[config.mk]
export PLATFORM = asap7
export DESIGN_NAME = bcd_serial_adder
export DESIGN_NICKNAME = d
export VERILOG_FILES = /design/src/rtl/bcd_serial_adder.sv
export SDC_FILE = /design/constraint.sdc
export NUM_CORES = 1
export LEC_CHECK = 0
export ABC_AREA = 1
export CAP_MARGIN = 5
export CORE_MARGIN = 1
export CORE_UTILIZATION = 65
export CORNER = BC
export DETAILED_ROUTE_END_ITERATION = 10
export DONT_BUFFER_PORTS = 1
export MAX_ROUTING_LAYER = M5
export PLACE_DENSITY = 0.84
export RECOVER_POWER = 50
export SYNTH_ARGS = -nofsm -noshare
export SYNTH_HDL_FRONTEND = slang
export SYNTH_SLANG_ARGS = --single-unit
[constraint.sdc]
# times in ps, capacitances in fF
create_clock -name clk -period 1040 [get_ports clk]
set_input_delay 208 -clock clk [delete_from_list [all_inputs] [get_ports clk]]
set_output_delay 208 -clock clk [all_outputs]
set_load 10 [all_outputs]
[src/rtl/bcd_serial_adder.sv]
// Digit-serial packed-BCD adder: one decimal digit per cycle, LSD first, IDLE/ADD/DONE control.
// Optional invalid-digit detection is enabled by defining BCD_SERIAL_CHECK_EN.
module bcd_serial_adder #(
    parameter int DIGITS = 4
) (
    input  logic                  clk,
    input  logic                  rst,
    input  logic                  start,
    input  logic [4*DIGITS-1:0]   a,
    input  logic [4*DIGITS-1:0]   b,
    input  logic                  cin,
    output logic                  busy,
    output logic                  done,
    output logic [4*DIGITS-1:0]   sum,
    output logic                  cout,
    output logic                  err
);

    localparam int W     = 4 * DIGITS;
    localparam int IDX_W = (DIGITS > 1) ? $clog2(DIGITS) : 1;

    typedef enum logic [1:0] {
        IDLE = 2'd0,
        ADD  = 2'd1,
        DONE = 2'd2
    } state_t;

    state_t             state_q, state_d;
    logic [W-1:0]       a_q, a_d;
    logic [W-1:0]       b_q, b_d;
    logic [W-1:0]       sum_q, sum_d;
    logic [IDX_W-1:0]   idx_q, idx_d;
    logic               carry_q, carry_d;
    logic               cout_q, cout_d;
    logic               busy_q, busy_d;
    logic               done_q, done_d;
    logic [3:0]         a_dig;
    logic [3:0]         b_dig;
    logic [4:0]         dig_res;
    logic               last_dig;

    // Decimal digit add: returns {carry, digit}; the +6 wraps mod 16 even for non-BCD inputs.
    function automatic logic [4:0] bcd_digit_add(input logic [3:0] x,
                                                 input logic [3:0] y,
                                                 input logic       c);
        logic [4:0] t;
        logic [3:0] adj;
        t   = {1'b0, x} + {1'b0, y} + {4'b0000, c};
        adj = t[3:0] + 4'd6;
        if (t > 5'd9) begin
            return {1'b1, adj};
        end
        return {1'b0, t[3:0]};
    endfunction

    assign a_dig    = a_q[{idx_q, 2'b00} +: 4];
    assign b_dig    = b_q[{idx_q, 2'b00} +: 4];
    assign dig_res  = bcd_digit_add(a_dig, b_dig, carry_q);
    assign last_dig = (idx_q == IDX_W'(DIGITS - 1));

`ifdef BCD_SERIAL_CHECK_EN
    logic err_q, err_d;
    logic dig_bad;

    assign dig_bad = (a_dig > 4'd9) || (b_dig > 4'd9);
`endif

    always_comb begin
        state_d = state_q;
        a_d     = a_q;
        b_d     = b_q;
        sum_d   = sum_q;
        idx_d   = idx_q;
        carry_d = carry_q;
        cout_d  = cout_q;
        busy_d  = busy_q;
        done_d  = 1'b0;
`ifdef BCD_SERIAL_CHECK_EN
        err_d   = err_q;
`endif
        case (state_q)
            IDLE: begin
                if (start) begin
                    a_d     = a;
                    b_d     = b;
                    carry_d = cin;
                    idx_d   = '0;
                    sum_d   = '0;
                    cout_d  = 1'b0;
                    busy_d  = 1'b1;
                    state_d = ADD;
`ifdef BCD_SERIAL_CHECK_EN
                    err_d   = 1'b0;
`endif
                end
            end
            ADD: begin
                sum_d[{idx_q, 2'b00} +: 4] = dig_res[3:0];
                carry_d = dig_res[4];
`ifdef BCD_SERIAL_CHECK_EN
                if (dig_bad) begin
                    err_d = 1'b1;
                end
`endif
                if (last_dig) begin
                    cout_d  = dig_res[4];
                    idx_d   = '0;
                    done_d  = 1'b1;
                    state_d = DONE;
                end else begin
                    idx_d = idx_q + IDX_W'(1);
                end
            end
            DONE: begin
                busy_d  = 1'b0;
                state_d = IDLE;
            end
            default: begin
                busy_d  = 1'b0;
                state_d = IDLE;
            end
        endcase
    end

    // Control and result state; reset abandons any operation in flight.
    always_ff @(posedge clk) begin
        if (rst) begin
            state_q <= IDLE;
            sum_q   <= '0;
            idx_q   <= '0;
            carry_q <= 1'b0;
            cout_q  <= 1'b0;
            busy_q  <= 1'b0;
            done_q  <= 1'b0;
`ifdef BCD_SERIAL_CHECK_EN
            err_q   <= 1'b0;
`endif
        end else begin
            state_q <= state_d;
            sum_q   <= sum_d;
            idx_q   <= idx_d;
            carry_q <= carry_d;
            cout_q  <= cout_d;
            busy_q  <= busy_d;
            done_q  <= done_d;
`ifdef BCD_SERIAL_CHECK_EN
            err_q   <= err_d;
`endif
        end
    end

    // Operand copies are pure data and are only ever read after a fresh load.
    always_ff @(posedge clk) begin
        a_q <= a_d;
        b_q <= b_d;
    end

    assign busy = busy_q;
    assign done = done_q;
    assign sum  = sum_q;
    assign cout = cout_q;
`ifdef BCD_SERIAL_CHECK_EN
    assign err  = err_q;
`else
    assign err  = 1'b0;
`endif

endmodule

* Word level (Yosys, flattened, before mapping)
Index checks and enable logic that the tools add are counted.
Operators by class: add/sub/neg operators 5, order comparisons 1, equal/unequal tests 4, shift operators 4, multiplexer cells 20, bitwise gates (word level) 1, reductions and logical operators 8
Operators with widths (count):
- 16-bit one-hot mux with 2 select lines | 1
- 16-bit by 5-bit indexed part select with 4-bit output | 2
- 16-bit bitwise mux | 1
- 16-bit two-way mux | 1
- 4-bit by 6-bit variable shift with 16-bit output, first input constant | 1
- 4-bit by 6-bit indexed part select with 16-bit output | 1
- 5-bit two-way mux | 2
- 2-bit two-way mux | 4
- 2-bit one-hot mux with 2 select lines | 2
- 2-bit AND reduction | 4
- 1-bit two-way mux | 6
- 4-bit negator with 6-bit output | 1
- 1-bit one-hot mux with 2 select lines | 3
- 4-bit by 4-bit adder with 5-bit output | 1
- 5-bit by 1-bit adder with 5-bit output | 1
- 5-bit by 4-bit > comparator with 1-bit output, second input constant | 1
- 4-bit by 3-bit adder with 4-bit output, second input constant | 1
- 2-bit != test, second input constant | 2
- 3-bit AND reduction | 1
- 2-bit by 1-bit adder with 2-bit output, second input constant | 1
- 2-bit by 1-bit equality test with 1-bit output, second input constant | 1
- 2-bit equality test, second input constant | 1
- 2-bit logical NOT | 1
- 2-bit nonzero test | 1
- 2 further kinds | 2
Word-level totals: flip-flop bits (word level) 56, output and inout port bits 20

* Logic depth before layout (Yosys ltp)
Gate-level depths: netlist of the first run.
word-level depth 9, gate-level depth with buffers 15, gate-level depth less buffers 13

* Worst setup path before layout of the first run
Ideal clock, no wire load.
path kind reg-to-reg, start point reg idx_q[0], end point reg sum_q[15], in the netlist sum[15], library setup time 15.0 ps, arrival 366.4 ps, slack 658.6 ps, stages on the path, launching flop included 14, clock period less this slack 381.4 ps, cell sequence DFFHQNx1 -> BUFx12f -> BUFx2 -> NAND2x1 -> OA211x2 -> AOI221x1 -> FAx1 -> INVx1 -> FAx1 -> INVx1 -> OAI21x1 -> NAND2x1 -> AND2x2 -> AO21x2
Between the ends: cells in the longest elaborated chain, start to end 9, elaborated cells on any way between the ends 14, those cells by class add/sub (4); order compare (1); shift (4); mux (5)
RTL lines:
- start, declared | RTL line 32 | logic [IDX_W-1:0] idx_q, idx_d;
- start signal, assigned | RTL line 141 | idx_q <= idx_d;
- 16-bit by 5-bit indexed part select with 4-bit output, on equally long branches | RTL line 56, 57
- 4-bit by 4-bit adder with 5-bit output | RTL line 48 | t = {1'b0, x} + {1'b0, y} + {4'b0000, c};
- 5-bit by 1-bit adder with 5-bit output | RTL line 48
- 4-bit by 3-bit adder with 4-bit output / 5-bit by 4-bit > comparator with 1-bit output (equally long branches) | RTL line 49, 50
- 5-bit two-way mux / 1-bit two-way mux (equally long branches) | RTL line 50 | if (t > 5'd9) begin
- 5-bit two-way mux | RTL line 53 | return {1'b0, t[3:0]};
- 4-bit by 6-bit indexed part select with 16-bit output | RTL line 98 | sum_d[{idx_q, 2'b00} +: 4] = dig_res[3:0];
- 16-bit bitwise mux * | RTL line 98
- 16-bit one-hot mux with 2 select lines * | RTL line 81 | case (state_q)
- end signal, assigned | RTL line 140 | sum_q <= sum_d;
- end, declared | RTL line 31 | logic [W-1:0] sum_q, sum_d;
Mark *: on every way between the ends. The rest lies on a longest branch, timed or not. The select of a mux whose other input is x is not followed. A chain may end at the register's enable or synchronous reset.

* Final worst setup path of the first run
start point in start, end point reg sum_q[8], in the netlist sum[8]
Between the ends: cells in the longest elaborated chain, start to end 2
RTL lines:
- start, declared | RTL line 8 | input logic start,
- 2-bit != test (no line)
- 2-bit AND reduction (no line)
Every way passes these cells.

==> impl_metrics.yaml, run 1 <==
floorplanning:
  die_height_um: 10.01
  fp.dieW_um: 10.01
  dieArea_um2: 100.1
  initial_core_util_pct: 67.04
  rows: 29
  ios: 56
  core_um2: 62.15
timing:
  tightest_slew_ps: 445.0
  setup_viol: 0
  finalCritPeriodShare_pct: 47.75
  finalMaxSlewViolations: 70
  fin_crit_ps: 496.6
  final-hold-violation-count: 0
  rsz0062_at_grt: "no"
  slew_headroom_pct: -39.07
  max_freq_mhz: 2014
  skew_ps: 4.674
  finalSetupTns_ps: 0
routing:
  drtIter0Drc: 53
  wire_per_inst_um: 1.673
  drt_pass1_iterations: 2
  viasPerCell: 6.487
  remaining_drc_errors: 0
  wirelength_um: 639
  vias: 2478
  route.antenna.remaining_nets: 0
clock_tree:
  holdBufCountCts: 0
  postCtsSetupRepairBufs: 0
  cts.sinks: 56
  clk_pin_slew_ps: 35
  htree_levels: 2
  cts_resized: 0
  cts.path.max_buffers: 2
  root_buffer: "BUFx2"
  cts_made_buffers: 5
  worstSkewPairLatency_ps: 44
  cts_tree: "done"
global_routing:
  grt_start_max_net_pins: 70
  grt_pass1_wl_mm: 1.067
  grt_pass1_vias: 2441
  grt_overflow_total: 0
  track_usage_pct: 10.65
final_layout:
  drive_above_1_share_pct: 16.05
  regArea_um2: 16.33
  final_area_um2: 42.66
  nFillCells: 340
  area_delta_synth_final_pct: 2.378
  insertedDiodeCount: 0
  fin_nets: 362
  multiInputGateArea_um2: 21.37
logic_synthesis:
  async_reset_ff_share_pct: 0
  yosys.area.top_type: "DFFHQNx1"
  syn_nets: 371
  ys_ff_latch: 56
  ys.warnings.count: 1
  yosys.cell_types.count: 29
  synth.cell_area_um2: 41.67
  ys_seq_area_share_pct: 39.19
  synth.avg_cell_area_um2: 0.1255
  ys_top_cells_by_area: "DFFHQNx1 39%, NOR2x1 9.2%, AO21x1 7.8%, AOI21x1 5.6%, INVx1 5.4%"
  synth.top_cells.by_count: "56 x DFFHQNx1, 51 x INVx1, 44 x NOR2x1"
  synth_most_common_cell: "DFFHQNx1"
  synth-main-ff-cell: "DFFHQNx1"
  netlist_instances: 332
  synth_top_area_share_pct: 39.19
outcome:
  violations: "max-capacitance violations, max-slew violations"
  status: "finished with violations"
power:
  ir_worst_vdd_uv: 1177
  power.leakage_nw: 24.23
  power_density_nw_per_um2: 5574
critical_path:
  cpMaxStageDelayCell: "AND3x1"
  crit_fanout: 69
  required_ps: 1084
  start_kind: "primary input"
  criticalPathCategory: "primary input to flip-flop"
  crit_chain: "AND3x1 -> NOR2x1 -> AO22x1 -> AND2x2"
  slowest_delay_ps: 177
  crit_arrival_ps: 540
  cp-end-kind: "flip-flop"
place:
  placed_cell_area_um2: 41.93
  hpwlAfterDp_um: 509.5
  gp_congestion: 0.5956
  io_buffers: 0
job:
  maxCapViolCount: 1
min_path:
  hold_class: "flip-flop to flip-flop"
==> kinds of logic (layout without fill, tap and decap cells) <==
group / after synthesis / count (layout) / synth area share (%)
other: 1 / 1 / 0.1050
flip-flops: 56 / 56 / 39.19
XOR/XNOR: 1 / 1 / 0.4199
AND/OR/NAND/NOR: 102 / 102 / 23.90
adder cells (fa/ha/maj): 3 / 3 / 1.470
AO/OA/AOI/OAI: 98 / 98 / 25.51
buffers and inverters: 71 / 63 / 9.412
==> cell usage in the layout (no fill, tap or decap), types with 3 or more instances in the layout <==
cell      instances
INVx2             3
OA21x2            6
BUFx2             6
NOR2x2            7
AND2x2           12
INVx1            51
NAND2x1          23
AOI221x1          3
FAx1              3
AO32x1            4
AO21x1           37
AOI21x1          20
NAND3x1           3
NOR2x1           44
AND3x1            6
OAI21x1          15
OA211x2           6
DFFHQNx1         56
NAND2x2           7
==> stage by stage <==
stage	power [W]	worst slack (ps)	hold slack, ps	util, %	std cells
2_1_floorplan	0.0001939	658.6	33.98	-	332
3_3_place_gp	0.0001983	608.2	35.12	67.46	374
3_5_place_dp	0.0001993	599.4	36.47	67.46	374
4_1_cts	0.0002371	599.9	37.84	68.66	382
5_1_grt	0.0002449	537.6	39.84	68.64	382
6_report	0.0002378	543.4	38.06	68.64	382
==> report_power, final <==
group | switching, W | internal, W | total (W)
Sequential | 0.00000824 | 0.0000939 | 0.000102
Combinational | 0.0000615 | 0.0000338 | 0.0000953
Clock | 0.0000254 | 0.0000150 | 0.0000404
Total | 0.0000951 | 0.000143 | 0.000238
==> metal layers <==
| metal | up-vias | routed length (um) | track usage [%] |
|---|---|---|---|
| M1 | 1030 | - | - |
| M2 | 1305 | 258 | 17.90 |
| M3 | 102 | 297 | 15.71 |
| M4 | 41 | 43 | 2.835 |
| M5 | 0 | 40 | 3.556 |
| M6 | 0 | 0 | - |
| M7 | - | 0 | - |
==> critical path, delay by kind of cell <==
kind               cells  cell delay, ps
AOI/OAI and AO/OA      1              36
and+or+nand+nor        3             260
==> final timing paths <==
kind              startpoint  endpoint  slack [ps]  depth (start not counted)
setup / recovery       start    sum[8]         543                          4
hold / removal       sum[14]   sum[14]          38                          1
setup reg to reg    idx_q[0]   sum[15]         599                         10
hold reg to reg      sum[14]   sum[14]          38                          1
==> area by class of cell <==
type                       count  share of cell area [%]
multi-input combinational    204                   50.10
clock buffer                   7                   1.572
tap                           58                   3.964
sequential                    56                   38.28
clock inverter                 1                  0.1709
inverter                      55                   5.810
tie                            1                  0.1025
==> registers in the layout, summed over array words and instances, names as in the netlist <==
register / count
state_q: 2
carry_q: 1
done: 1
idx_q: 2
cout: 1
busy: 1
b_q: 16
sum: 16
a_q: 16
(Power assumes the default switching activity.)
==> inputs of run 2 (changes only) <==
--- a/config.mk
+++ b/config.mk
@@ -8,12 +8,12 @@
 export ABC_AREA = 1
 export CAP_MARGIN = 5
 export CORE_MARGIN = 1
-export CORE_UTILIZATION = 65
+export CORE_UTILIZATION = 57
 export CORNER = BC
 export DETAILED_ROUTE_END_ITERATION = 10
 export DONT_BUFFER_PORTS = 1
 export MAX_ROUTING_LAYER = M5
-export PLACE_DENSITY = 0.84
+export PLACE_DENSITY = 0.78
 export RECOVER_POWER = 50
 export SYNTH_ARGS = -nofsm -noshare
 export SYNTH_HDL_FRONTEND = slang
==> constraint.sdc (replaced) <==
# times in ps, capacitances in fF
create_clock -name clk -period 440 [get_ports clk]
set_input_delay 88 -clock clk [delete_from_list [all_inputs] [get_ports clk]]
set_output_delay 88 -clock clk [all_outputs]
set_load 10 [all_outputs]
==> run 2 against run 1 <==
Effect of this change:
- the run still ends with max-capacitance violations, max-slew violations unresolved
- cell count is 1.8% higher
- clock skew shrank 0.51 ps
- wire length grew 2.2%
- sequential share of layout area is 0.32 points lower
- hold slack worse by 4.9 ps
- sequential power is 130% higher
- combinational power grew 140%
- via count increased by 0.36%
- die area rose by 11%
- global-route usage down 0.73 points
- largest cell class unchanged
- largest power group unchanged
- highest routed layer unchanged
==> impl_metrics.yaml, run 2 (synthesis gave the netlist of run 1 again) <==
outcome:
  status: "finished with violations"
  violations: "max-capacitance violations, max-slew violations"
place:
  io_buffers: 0
  preCtsSetupSlack_ps: 51.20
  dp_cells: 381
  hpwlAfterDp_um: 526.9
  gp_congestion: 0.6006
floorplanning:
  die_height_um: 10.55
  fp.dieW_um: 10.55
  initial_core_util_pct: 58.72
  ios: 56
  dieArea_um2: 111.3
  core_um2: 70.96
  rows: 31
critical_path:
  r2r_start: "idx_q[0]"
  required_ps: 477
  path_buf_inv: 3
  slowest_delay_ps: 87
  crit_chain: "BUFx3 -> NAND2x1 -> OA211x2 -> AOI221x1 -> FAx1 -> INVx1 -> FAx1 -> INVx1 -> OAI21x1 -> NAND2x1 -> AND2x2 -> AO21x2"
  r2r_slack_ps: 53
  crit_arrival_ps: 424
  cpMaxStageDelayCell: "FAx1"
  crit_family: "adder cells"
  r2r_end: "sum[15]"
  reg2regPathDepth: 12
  crit_fanout: 17
  start_kind: "flip-flop"
  cp-end-kind: "flip-flop"
  criticalPathCategory: "flip-flop to flip-flop"
timing:
  fin_crit_ps: 386.9
  finalSetupTns_ps: 0
  skew_ps: 4.167
  finalMaxSlewViolations: 50
  setup_viol: 0
  tightest_slew_ps: 331.2
  final-hold-violation-count: 0
  max_freq_mhz: 2585
  finalCritPeriodShare_pct: 87.92
  rsz0062_at_grt: "no"
  fin_ws_ps: 53.15
  slew_headroom_pct: -3.507
clock_tree:
  holdBufCountCts: 0
  worstSkewPairLatency_ps: 43
  root_buffer: "BUFx2"
  cts.sinks: 56
  htree_levels: 2
  postCtsSetupRepairBufs: 0
  clk_pin_slew_ps: 39
  cts_tree: "done"
  cts.path.max_buffers: 2
  cts_resized: 0
  cts_made_buffers: 5
routing:
  drt_pass1_iterations: 2
  wirelength_um: 653
  drtIter0Drc: 49
  remaining_drc_errors: 0
  vias: 2487
  route.antenna.remaining_nets: 0
  viasPerCell: 6.393
  wire_per_inst_um: 1.679
min_path:
  hold_path.startpoint: "rst"
  hold_path_end: "sum[2]"
  hold_depth: 1
  hold_class: "primary input to flip-flop"
global_routing:
  grt_pass1_wl_mm: 1.115
  track_usage_pct: 9.926
  grt_overflow_total: 0
  grt_pass1_vias: 2474
  grt_start_max_net_pins: 50
power:
  ir_worst_vdd_uv: 2960
  power.leakage_nw: 24.51
  power_density_nw_per_um2: 12890
final_layout:
  fin_nets: 365
  final_common_cell: "DFFHQNx1"
  drive_above_1_share_pct: 16.82
  area_delta_synth_final_pct: 3.253
  fin_cells: 389
  final_util_pct: 60.63
  final_cell_mix: "56 x DFFHQNx1, 51 x INVx1, 44 x NOR2x1"
  insertedDiodeCount: 0
job:
  maxCapViolCount: 1
run 2: changes by cell type in the layout (fill, tap and decap cells not counted):
| cell | before | now |
|---|---|---|
| BUFx2 | 6 | 5 |
| BUFx6f | 0 | 1 |
| BUFx12 | 1 | 0 |
| BUFx3 | 0 | 2 |
| BUFx4f | 0 | 2 |
run 2: how the worst max path moves through the flow:
| stage | startpoint | to | slack [ps] | cells after the start |
|---|---|---|---|---|
| after floorplan | idx_q[0] | sum[15] | 59 | 13 |
| after global placement | idx_q[0] | sum[15] | 58 | 12 |
| after detailed placement | idx_q[0] | sum[15] | 51 | 12 |
| after CTS | idx_q[0] | sum[15] | 51 | 12 |
| after global routing | idx_q[0] | sum[15] | 36 | 12 |
| final | idx_q[0] | sum[15] | 53 | 12 |
run 2: layout make-up:
cell class	count	area [um^2]
tap	62	1.808
fill	402	27.94
clock buffer	7	0.5978
multi-input combinational	204	21.37
tie	1	0.04374
timing repair buffer	3	0.3208
clock inverter	1	0.07290
inverter	55	2.479
sequential	56	16.33
run 2: metal layers:
| metal | global-route usage [%] | wire length (um) |
|---|---|---|
| M7 | - | 0 |
| M6 | - | 0 |
| M5 | 3.191 | 42 |
| M4 | 2.702 | 50 |
| M3 | 14.47 | 295 |
| M2 | 17.00 | 264 |
run 2: worst reg2reg max path, stage delays in order (launching register included):
cell and delay, ps:
DFFHQNx1 60, BUFx3 35, NAND2x1 9, OA211x2 27
AOI221x1 14, FAx1 17, INVx1 18, FAx1 87
INVx1 34, OAI21x1 20, NAND2x1 25, AND2x2 21
AO21x2 14
run 2: stage by stage:
stage               total power (W)  hold WS, ps  instance area [um^2]
CTS                       0.0005541        33.61                 43.04
global placement          0.0004696        35.22                 42.37
detailed placement        0.0004714        35.70                 42.37
finish                    0.0005544        33.17                 43.03
global route              0.0005708        30.95                 43.03
floorplan                 0.0004583        33.98                 41.67
run 2: report_power, final:
part	internal [W]	total [W]	switching (W)
logic	0.0000782	0.000227	0.000149
registers	0.000222	0.000239	0.0000168
clock network	0.0000279	0.0000882	0.0000603
